[src/rtl/baud_frame_timer.sv]
// baud_frame_timer: bit-time counter for the UART TX/RX control FSMs.
// Latches a baud divisor and frame length on start. It then emits one btu
// strobe per bit period (baud+1 clk cycles), tracks the 0-based bit index,
// and pulses done for one cycle after the final bit of a completed frame.
// Optional feature macro: BAUD_MID_TICK_EN adds the mid-bit strobe output 'mid'.
module baud_frame_timer #(
   parameter int CNT_W = 19,
   parameter int NB_W  = 4
) (
   input  logic             clk,
   input  logic             reset,   // asynchronous, active-low
   input  logic             start,
   input  logic             abort,
   input  logic [CNT_W-1:0] baud,
   input  logic [NB_W-1:0]  nbits,
   output logic             busy,
   output logic             btu,
   output logic [NB_W-1:0]  bit_idx,
   output logic             done
`ifdef BAUD_MID_TICK_EN
   ,
   output logic             mid
`endif
);

   localparam logic [0:0] S_IDLE = 1'b0;
   localparam logic [0:0] S_RUN  = 1'b1;

   logic [0:0]       state;
   logic [CNT_W-1:0] q;
   logic [CNT_W-1:0] baud_l;
   logic [NB_W-1:0]  nbits_l;
   logic             last_bit;

   // A latched frame length of 0 runs as a single bit period.
   always_comb begin
      last_bit = 1'b0;
      if (nbits_l == '0)
         last_bit = (bit_idx == '0);
      else
         last_bit = (bit_idx == nbits_l - NB_W'(1));
   end

   // The bit-period strobe fires on the final cycle of each period, only while running.
   always_comb begin
      btu = (state == S_RUN) && (q == baud_l);
   end

`ifdef BAUD_MID_TICK_EN
   // Mid-bit sampling point for the receiver. It coincides with btu when baud_l is 0.
   always_comb begin
      mid = (state == S_RUN) && (q == (baud_l >> 1));
   end
`endif

   assign busy = (state == S_RUN);

   // Frame FSM, bit-time counter, bit index, latched configuration and done pulse.
   always_ff @(posedge clk or negedge reset) begin
      if (!reset) begin
         state   <= S_IDLE;
         q       <= '0;
         bit_idx <= '0;
         baud_l  <= '0;
         nbits_l <= '0;
         done    <= 1'b0;
      end else begin
         done <= 1'b0;
         case (state)
            S_IDLE: begin
               q       <= '0;
               bit_idx <= '0;
               // When abort and start arrive together, abort wins and the start is dropped.
               if (start && !abort) begin
                  state   <= S_RUN;
                  baud_l  <= baud;
                  nbits_l <= nbits;
               end
            end
            S_RUN: begin
               // Abort takes priority over a coincident btu, so done is never raised on abort.
               if (abort) begin
                  state   <= S_IDLE;
                  q       <= '0;
                  bit_idx <= '0;
               end else if (btu) begin
                  q <= '0;
                  if (last_bit) begin
                     state   <= S_IDLE;
                     bit_idx <= '0;
                     done    <= 1'b1;
                  end else begin
                     bit_idx <= bit_idx + NB_W'(1);
                  end
               end else begin
                  q <= q + CNT_W'(1);
               end
            end
            default: begin
               state   <= S_IDLE;
               q       <= '0;
               bit_idx <= '0;
            end
         endcase
      end
   end

endmodule

[config.mk]
export PLATFORM = ihp-sg13g2
export DESIGN_NAME = baud_frame_timer
export DESIGN_NICKNAME = d
export VERILOG_FILES = /design/src/rtl/baud_frame_timer.sv
export SDC_FILE = /design/constraint.sdc
export NUM_CORES = 1
export LEC_CHECK = 0
export BUFFER_PORTS_ARGS = -buffer_cell sg13g2_buf_2
export CAP_MARGIN = 15
export CORE_ASPECT_RATIO = 2
export CORE_MARGIN = 20
export CORE_UTILIZATION = 55
export CTS_CLUSTER_SIZE = 8
export DETAILED_ROUTE_END_ITERATION = 7
export HOLD_SLACK_MARGIN = 0.05
export PLACE_DENSITY = 0.79
export SLEW_MARGIN = 20
export SYNTH_ARGS = -nofsm -noshare
export SYNTH_HDL_FRONTEND = slang
export SYNTH_SLANG_ARGS = --single-unit
[constraint.sdc]
create_clock -name clk -period 2.65 [get_ports clk]
set_input_delay 0.265 -clock clk [delete_from_list [all_inputs] [get_ports clk]]
set_output_delay 0.265 -clock clk [all_outputs]
set_load 0.01 [all_outputs]
==> key figures, run 1 <==
Run status
  • Status: complete, no violations

Logic synthesis
  • Seq cells post-synth: 48
  • Syn Inst Count: 229
  • Ys Warns: 1
  • Top FF cell, synth: dfrbpq_1
  • Synth Cell Area: 4400 µm²
  • Synth Net Count: 256
  • Synth cell types: 29
  • Register area share after synthesis: 53.4%
  • Avg Inst Size Synth: 19.2 µm²

Placement
  • RD Place Congestion: 0.475
  • Placed cell count: 270
  • Port bufs: 33
  • Hpwl dp: 5.91 mm

Clock tree
  • Clock latency at the later pin of the worst-skew pair: 230 ps
  • CTS tree: done
  • CTS sink cnt: 48
  • Post-CTS Setup Bufs: 0
  • Worst-case clock buffer depth: 2
  • H-tree depth: 3
  • Hold_buf cts: 0
  • Num CTS Buffers: 9
  • CTS-repair resized insts: 0
  • Worst-path clk slew: 40 ps
  • Root Driver: buf_4

Layout
  • Area delta synth->final: 11.0%
  • Filler cells: 376
  • Final core occ: 64.2%
  • Ant. Diodes: 0
  • Register area: 2350 µm²
  • # nets final: 308
  • Finished Layout Cells: 279
  • Share of layout cells above drive strength 1: 16.8%
  • Area of the multi-input gates: 1960 µm²

Global routing
  • Initial antenna violation count: 0
  • Total Routing Usage GR: 6.41%
  • GRT overflow: 0
  • First-pass GRT wire length: 11.8 mm
  • Largest net degree at the start of global routing: 9
  • Vias in the first global route: 1748

Timing
  • Rel. slew slack: 86.2%
  • Max-fanout violation count: 0
  • Setup TNS Final: 0 ps
  • Final Max Slew Viols: 0
  • Final Critical Period: 1540 ps
  • Setup Viol. Count Final: 0
  • Fin Clk Skew: 4.52 ps
  • Peak Freq: 0.649 GHz
  • Fin. Hold Viols: 0
  • Least-Margin Pin Slew: 346 ps
  • RSZ-0062 raised after global routing: no
  • Final Cycle Share: 58.1%

Power
  • Power Dens Cells: 318 nW/µm²
  • VDD IR max: 2.29 mV
  • Total power: 1.55 mW
  • Leakage: 194 nW

Setup path
  • CP required: 2760 ps
  • Crit-path max FO: 8
  • WS Path Type: reg2reg
  • Crit path DAT: 1650 ps
  • Startpoint types: register
  • CP endpoint kind: register

Routing
  • DR iter-0 viols: 86
  • Final wirelength: 7.39 mm
  • ANT nets after route: 0
  • DR vias: 1751
  • DRT Pass-1 Iters: 4
  • DR DRC count: 0
  • Via density: 6.28
  • Wire length per cell: 26.5 µm

Floorplan
  • I/O pin cnt: 34
  • Cell row count: 32
  • Die width: 103 µm
  • N_taps: 0
  • Total core area: 7610 µm²
  • Die area: 17200 µm²
  • Die Height: 167 µm
  • Initial core utilization: 57.9%

Flow run
  • Max Cap Viol: 0

Hold path
  • Worst Hold Class: in2reg
==> worst max-delay path, stage by stage, from the launching register on <==
cell and delay, ps:
dfrbpq_1 240, xnor2_1 180, nand4_1 130, nor2_1 100, nand4_1 220, nand2_2 110, buf_1 180, buf_1 190
nor2_1 70
==> per-stage QoR <==
step,hold WS [ps],instance area [µm²],setup WS (ps)
after floorplan,306,4400,1450
after detailed placement,291,4750,1140
after CTS,172,4880,1120
final,187,4880,1110
after global placement,285,4750,1180
after global routing,162,4880,931
==> cell usage in the layout (no fill, tap or decap) <==
cell	Yosys	final
nand2b_1	3	3
mux2_1	24	24
a21o_1	1	1
a221oi_1	1	1
nor4_2	1	1
nor3_2	1	1
nand2_2	1	1
inv_1	7	7
nand4_1	11	11
or3_1	1	1
nor2b_1	4	4
nor3_1	6	6
and2_2	1	1
a21oi_1	2	2
xor2_1	18	18
nor2_1	31	31
a22oi_1	3	3
buf_4	0	9
dfrbpq_1	48	48
and2_1	6	6
o21ai_1	4	4
nand2_1	7	7
nor2_2	1	1
buf_2	3	33
buf_1	3	14
nand3_1	13	13
nor4_1	6	6
xnor2_1	20	20
and4_1	1	1
nand3b_1	1	1
==> power breakdown <==
part / internal (mW) / switching [mW]
sequential: 1.07 / 0.0436
clock: 0.125 / 0.140
combinational: 0.0937 / 0.0788
==> Yosys cell counts (6+ instances only) <==
| cell type | count | area (µm²) |
|---|---|---|
| inv_1 | 7 | 38.1 |
| dfrbpq_1 | 48 | 2350 |
| xnor2_1 | 20 | 290 |
| nand3_1 | 13 | 118 |
| nor2_1 | 31 | 225 |
| and2_1 | 6 | 54.4 |
| nand2_1 | 7 | 50.8 |
| mux2_1 | 24 | 435 |
| nand4_1 | 11 | 120 |
| nor4_1 | 6 | 65.3 |
| xor2_1 | 18 | 261 |
| nor3_1 | 6 | 54.4 |
==> path summary, 6_finish.rpt <==
path	startpoint	to	slack, ps	cells past startpoint
setup / recovery	q[15]	q[4]	1110	8
hold reg to reg	bit_idx[0]	bit_idx[0]	310	2
setup reg to reg	q[15]	q[4]	1110	8
hold / removal	abort	done	190	2
min in group asynchronous	reset	nbits_l[2]	260	1
max in group asynchronous	reset	q[10]	1650	4
==> cells by family (layout without fill, tap and decap cells) <==
| logic type | count (synthesis) | count (layout) | share of synthesized area, % |
|---|---|---|---|
| AO/OA/AOI/OAI | 11 | 11 | 2.59 |
| AND/OR/NAND/NOR | 95 | 95 | 19.6 |
| flip-flops | 48 | 48 | 53.4 |
| buffers and inverters | 13 | 63 | 1.98 |
| XOR/XNOR | 38 | 38 | 12.5 |
| multiplexers | 24 | 24 | 9.89 |
==> cell type report <==
type,instances,share of cell area [%]
clock buffer,9,2.67
inverter,7,0.780
multi-input combinational,168,40.2
sequential,48,48.1
timing repair buffer,47,8.21
==> routing by layer <==
| layer | wire length, µm | global-route usage, % | vias to the layer above |
|---|---|---|---|
| Metal5 | 0 | 0 | - |
| Metal4 | 302 | 0 | 0 |
| Metal3 | 2520 | 7.45 | 48 |
| Metal2 | 4560 | 19.8 | 775 |
| Metal1 | - | - | 928 |
==> flip-flops by register name, summed over array words and instances, names as in the netlist <==
name / cells
bit_idx: 4
baud_l: 19
done: 1
busy: 1
nbits_l: 4
q: 19
Power figures use the tool's default switching activity.
==> run 2, diff against run 1 <==
- clock period: 2.65 -> 1.6 ns (I/O delays scaled with it)
==> run 2 against run 1 <==
  * Final cell count is 1.1% higher
  * Register-to-register slack worse by 900 ps
  * Sequential share of layout area is 0.32 points lower
  * Clock skew is 0.69 ps lower
  * Core utilization is 0.43 points higher
  * Worst hold slack worse by 68 ps
  * Largest cell class unchanged
  * Power is 66% higher
  * First-iteration DRC count is 15% higher
==> key figures, run 2 (synthesis results as in run 1) <==
Timing
  • Final Critical Period: 1400 ps
  • Max-fanout violation count: 0 (unchanged)
  • Least-Margin Pin Slew: 324 ps (-22.1 ps)
  • RSZ-0062 raised after global routing: no
  • Peak Freq: 0.714 GHz
  • Final Cycle Share: 87.5%
  • Fin. Hold Viols: 0 (unchanged)
  • Setup TNS Final: 0 ps (unchanged)
  • Rel. slew slack: 87.1% (+0.88 points)
  • Setup Viol. Count Final: 0 (unchanged)
  • Fin Clk Skew: 3.82 ps (-0.695 ps)
  • Final Max Slew Viols: 0 (unchanged)

Floorplan
  • Die width: 103 µm (unchanged)
  • Cell row count: 32 (unchanged)
  • Die area: 17200 µm² (unchanged)
  • I/O pin cnt: 34 (unchanged)
  • Initial core utilization: 57.9% (unchanged)
  • N_taps: 0 (unchanged)
  • Die Height: 167 µm (unchanged)
  • Total core area: 7610 µm² (unchanged)

Layout
  • Final core occ: 64.6% (+0.43 points)
  • Biggest regs: baud_l x19, q x19
  • Post-route cell area: 4920 µm² (+0.67%)
  • Most common cell after layout, fill and taps aside: dfrbpq_1
  • Most frequent cells in the layout: dfrbpq_1 (48), buf_2 (34), nor2_1 (31)
  • Ant. Diodes: 0 (unchanged)
  • Area delta synth->final: 11.7%
  • Finished Layout Cells: 282 (+1.1%)
  • # nets final: 311 (+0.97%)
  • Filler cells: 387 (+2.9%)
  • Share of layout cells above drive strength 1: 17.0% (+0.18 points)

Clock tree
  • Clock latency at the later pin of the worst-skew pair: 230 ps (about the same)
  • Worst-path clk slew: 40 ps (about the same)
  • CTS-repair resized insts: 0 (unchanged)
  • CTS sink cnt: 48 (unchanged)
  • Post-CTS Setup Bufs: 0 (unchanged)
  • Worst-case clock buffer depth: 2 (unchanged)
  • Num CTS Buffers: 9 (unchanged)
  • CTS tree: done
  • Hold_buf cts: 0 (unchanged)
  • Root Driver: buf_4
  • H-tree depth: 3 (unchanged)

Global routing
  • Vias in the first global route: 1740 (-0.46%)
  • GRT overflow: 0 (unchanged)
  • Largest net degree at the start of global routing: 9 (unchanged)
  • Initial antenna violation count: 0 (unchanged)
  • Total Routing Usage GR: 6.12% (-0.29 points)
  • First-pass GRT wire length: 11.3 mm (-3.7%)

Placement
  • Placed cell count: 272 (+0.74%)
  • Port bufs: 33 (unchanged)
  • Hpwl dp: 5.91 mm (about the same)
  • DP Area: 4770 µm² (+0.34%)
  • RD Place Congestion: 0.479 (+0.76%)

Run status
  • Status: complete, no violations

Routing
  • DR iter-0 viols: 99 (+15%)
  • Final wirelength: 7.22 mm (-2.2%)
  • DR DRC count: 0 (unchanged)
  • ANT nets after route: 0 (unchanged)
  • Wire length per cell: 25.6 µm (-3.2%)
  • Via density: 6.29 (+0.18%)
  • DR vias: 1773 (+1.3%)
  • DRT Pass-1 Iters: 4 (unchanged)

Power
  • Power Dens Cells: 524 nW/µm² (+65%)
  • VDD IR max: 3.58 mV (+56%)
  • Leakage: 190 nW (-2.3%)

Flow run
  • Max Cap Viol: 0 (unchanged)

Setup path
  • CP required: 1440 ps (-1320 ps)
  • Crit path DAT: 1240 ps (-410 ps)
  • R2R depth: 7 (-1)
  • CP endpoint kind: output pin
  • Startpoint types: register
  • Crit-path max FO: 4 (-4)
  • WS Path Type: reg2out

Hold path
  • Worst Hold Class: in2reg
  • Hold Path Depth: 2 (unchanged)
-- run 2: cell count changes in the layout (fill, tap and decap cells not counted) --
| cell | previous run | this run |
|---|---|---|
| buf_1 | 14 | 15 |
| dlygate4sd3_1 | 0 | 1 |
| buf_2 | 33 | 34 |
-- run 2: area by class of cell --
type	instances	area, µm²	area share [%]
flip-flops and latches	48	2350	47.8
clock buffers	9	131	2.66
repair buffers	50	434	8.82
multi-input cells	168	1960	39.9
inverters	7	38.1	0.775
-- run 2: report_power, final --
group	internal (mW)	switching, mW
combinational	0.157	0.130
sequential	1.77	0.0722
clock	0.207	0.238
total	2.14	0.440
-- run 2: layer usage --
| layer | global-route usage [%] | wire (µm) | part of all wire (%) | up-vias |
|---|---|---|---|---|
| Metal1 | - | - | - | 937 |
| Metal2 | 18.0 | 4430 | 61 | 782 |
| Metal3 | 7.85 | 2520 | 35 | 54 |
| Metal4 | 0 | 280 | 3.9 | 0 |
| Metal5 | 0 | 0 | 0 | - |
-- run 2: through the flow --
stage               setup slack (ps)  hold slack (ps)  total power, mW
global placement                 274              309             2.14
global route                    54.5             93.7             2.66
detailed placement               236              311             2.15
floorplan                        397              213             2.04
CTS                              189             64.0             2.59
finish                           199              119             2.58
-- run 2: path summary, 6_finish.rpt --
path / from / endpoint / slack (ps)
worst max-delay path: q[16] / btu / 200
worst min-delay path: baud[5] / baud_l[5] / 120
worst max register to register: q[16] / q[3] / 210
worst min register to register: baud_l[5] / baud_l[5] / 330
max in group asynchronous: reset / baud_l[10] / 940
min in group asynchronous: reset / q[4] / 140
-- run 2: critical path: stages, from the launching register on --
cell      delay [ps]
dfrbpq_1         230
xnor2_1          170
nand4_1          120
nor2_1            90
nand4_1          230
inv_1             70
buf_2             90
==> run 3, diff against run 2 <==
- CELL_PAD_IN_SITES_DETAIL_PLACEMENT: default -> 2
- CELL_PAD_IN_SITES_GLOBAL_PLACEMENT: default -> 2
- CORE_ASPECT_RATIO: 2 -> default
- CORE_UTILIZATION: 55 -> 40
- PLACE_DENSITY: 0.79 -> default
- PLACE_DENSITY_LB_ADDON: default -> 0.1
==> run 3 against run 2 <==
  * Sequential cell count unchanged
  * Critical endpoint unchanged
  * Non-clock buffer count is 1 higher
  * Maximum frequency fell by 0.94%
  * Register-to-register slack barely moved
==> key figures, run 3 (synthesis results as in run 1) <==
Floorplan
  • Die area: 21000 µm² (+22%)
  • I/O pin cnt: 34 (unchanged)
  • Cell row count: 27 (-16%)
  • Initial core utilization: 41.2% (-17 points)
  • N_taps: 0 (unchanged)
  • Total core area: 10700 µm² (+40%)
  • Die Height: 145 µm (-13%)
  • Die width: 145 µm (+40%)

Routing
  • DR vias: 1791 (+1.0%)
  • DR iter-0 viols: 59 (-40%)
  • Wire length per cell: 30.5 µm (+19%)
  • Via density: 6.33 (+0.66%)
  • DR DRC count: 0 (unchanged)
  • Final wirelength: 8.64 mm (+20%)
  • ANT nets after route: 0 (unchanged)
  • DRT Pass-1 Iters: 4 (unchanged)

Clock tree
  • Worst-path clk slew: 50 ps (about the same)
  • CTS tree: done
  • Num CTS Buffers: 9 (unchanged)
  • H-tree depth: 3 (unchanged)
  • Root Driver: buf_4
  • Post-CTS Setup Bufs: 0 (unchanged)
  • Clock latency at the later pin of the worst-skew pair: 230 ps (about the same)
  • Hold_buf cts: 0 (unchanged)
  • CTS sink cnt: 48 (unchanged)
  • CTS-repair resized insts: 0 (unchanged)
  • Worst-case clock buffer depth: 2 (unchanged)

Timing
  • Setup Viol. Count Final: 0 (unchanged)
  • Least-Margin Pin Slew: 448 ps (+124 ps)
  • Final Cycle Share: 88.4% (+0.83 points)
  • Final Max Slew Viols: 0 (unchanged)
  • Rel. slew slack: 82.1% (-4.9 points)
  • Peak Freq: 0.707 GHz (-0.94%)
  • Max-fanout violation count: 0 (unchanged)
  • Setup TNS Final: 0 ps (unchanged)
  • Fin Clk Skew: 5.38 ps (+1.55 ps)
  • RSZ-0062 raised after global routing: no
  • Fin. Hold Viols: 0 (unchanged)
  • Final Critical Period: 1410 ps (+13.3 ps)

Setup path
  • CP required: 1440 ps (about the same)
  • Largest stage delay on the critical path: 240 ps (about the same)
  • CP bufs+invs: 2 (unchanged)
  • Top delay family on crit path: simple AND/OR/NAND/NOR gates
  • CP max stage cell: dfrbpq_1
  • Crit path DAT: 1250 ps (about the same)
  • Worst path cell trace: xor2_1 > nor4_1 > nand4_1 > inv_1 > buf_2
  • WS Path Type: reg2out
  • Startpoint types: register
  • Crit-path max FO: 4 (unchanged)
  • CP endpoint kind: output pin

Layout
  • Biggest regs: baud_l x19, q x19
  • Ant. Diodes: 0 (unchanged)
  • Finished Layout Cells: 283 (+0.35%)
  • Post-route cell area: 4950 µm² (+0.59%)
  • Most frequent cells in the layout: dfrbpq_1 (48), buf_2 (33), nor2_1 (31)
  • Share of layout cells above drive strength 1: 17.3% (+0.29 points)
  • Most common cell after layout, fill and taps aside: dfrbpq_1
  • # nets final: 312 (+0.32%)
  • Area delta synth->final: 12.4%

Global routing
  • Vias in the first global route: 1968 (+13%)
  • Initial antenna violation count: 0 (unchanged)
  • Total Routing Usage GR: 5.69% (-0.43 points)
  • Largest net degree at the start of global routing: 9 (unchanged)
  • GRT overflow: 0 (unchanged)
  • First-pass GRT wire length: 13.4 mm (+18%)

Power
  • Total power: 2.61 mW (+1.2%)
  • VDD IR max: 6.26 mV (+75%)
  • Leakage: 375 nW (+98%)
  • Power Dens Cells: 528 nW/µm² (+0.62%)

Placement
  • Hpwl dp: 6.94 mm (+17%)
  • Port bufs: 33 (unchanged)
  • Placed cell count: 274 (+0.74%)
  • DP Area: 4820 µm² (+0.95%)
  • RD Place Congestion: 0.539 (+13%)

Run status
  • Status: complete, no violations

Hold path
  • Worst Hold Class: in2reg

Flow run
  • Max Cap Viol: 0 (unchanged)
-- run 3: final timing paths --
path / start / to / slack (ps) / cells past startpoint
min in group asynchronous: reset / q[7] / 320 / 2
max in group asynchronous: reset / q[3] / 980 / 3
worst max register to register: nbits_l[0] / bit_idx[1] / 220 / 6
worst min-delay path: abort / done / 80 / 2
worst max-delay path: q[11] / btu / 190 / 5
worst min register to register: baud_l[10] / baud_l[10] / 330 / 1
-- run 3: cell type report --
| cell class | count | area [µm²] |
|---|---|---|
| fill | 677 | 5730 |
| sequential | 48 | 2350 |
| multi-input combinational | 168 | 1960 |
| timing repair buffer | 51 | 463 |
| clock buffer | 9 | 131 |
| inverter | 7 | 38.1 |
-- run 3: where the power goes --
part	internal, mW	switching [mW]
Combinational	0.162	0.138
Sequential	1.77	0.0731
Clock	0.207	0.256
Total	2.14	0.467
-- run 3: worst reg2reg max path, delay by kind of cell (launching register included) --
family,cells,stage delay (ps)
multiplexers,1,230
AND/OR/NAND/NOR,2,320
flip-flops,1,210
AO/OA/AOI/OAI,3,500
-- run 3: metrics by stage --
step	utilization, %	setup slack (ps)	hold slack [ps]
floorplan	-	397	213
global placement	45.1	249	312
detailed placement	45.1	229	319
CTS	46.3	177	71.0
global route	46.3	79.1	59.5
finish	46.3	186	78.8
-- run 3: layer usage --
layer	global-route usage, %	wire length [µm]
Metal2	14.7	4730
Metal4	0	90
Metal3	8.75	3820
Metal5	0	0
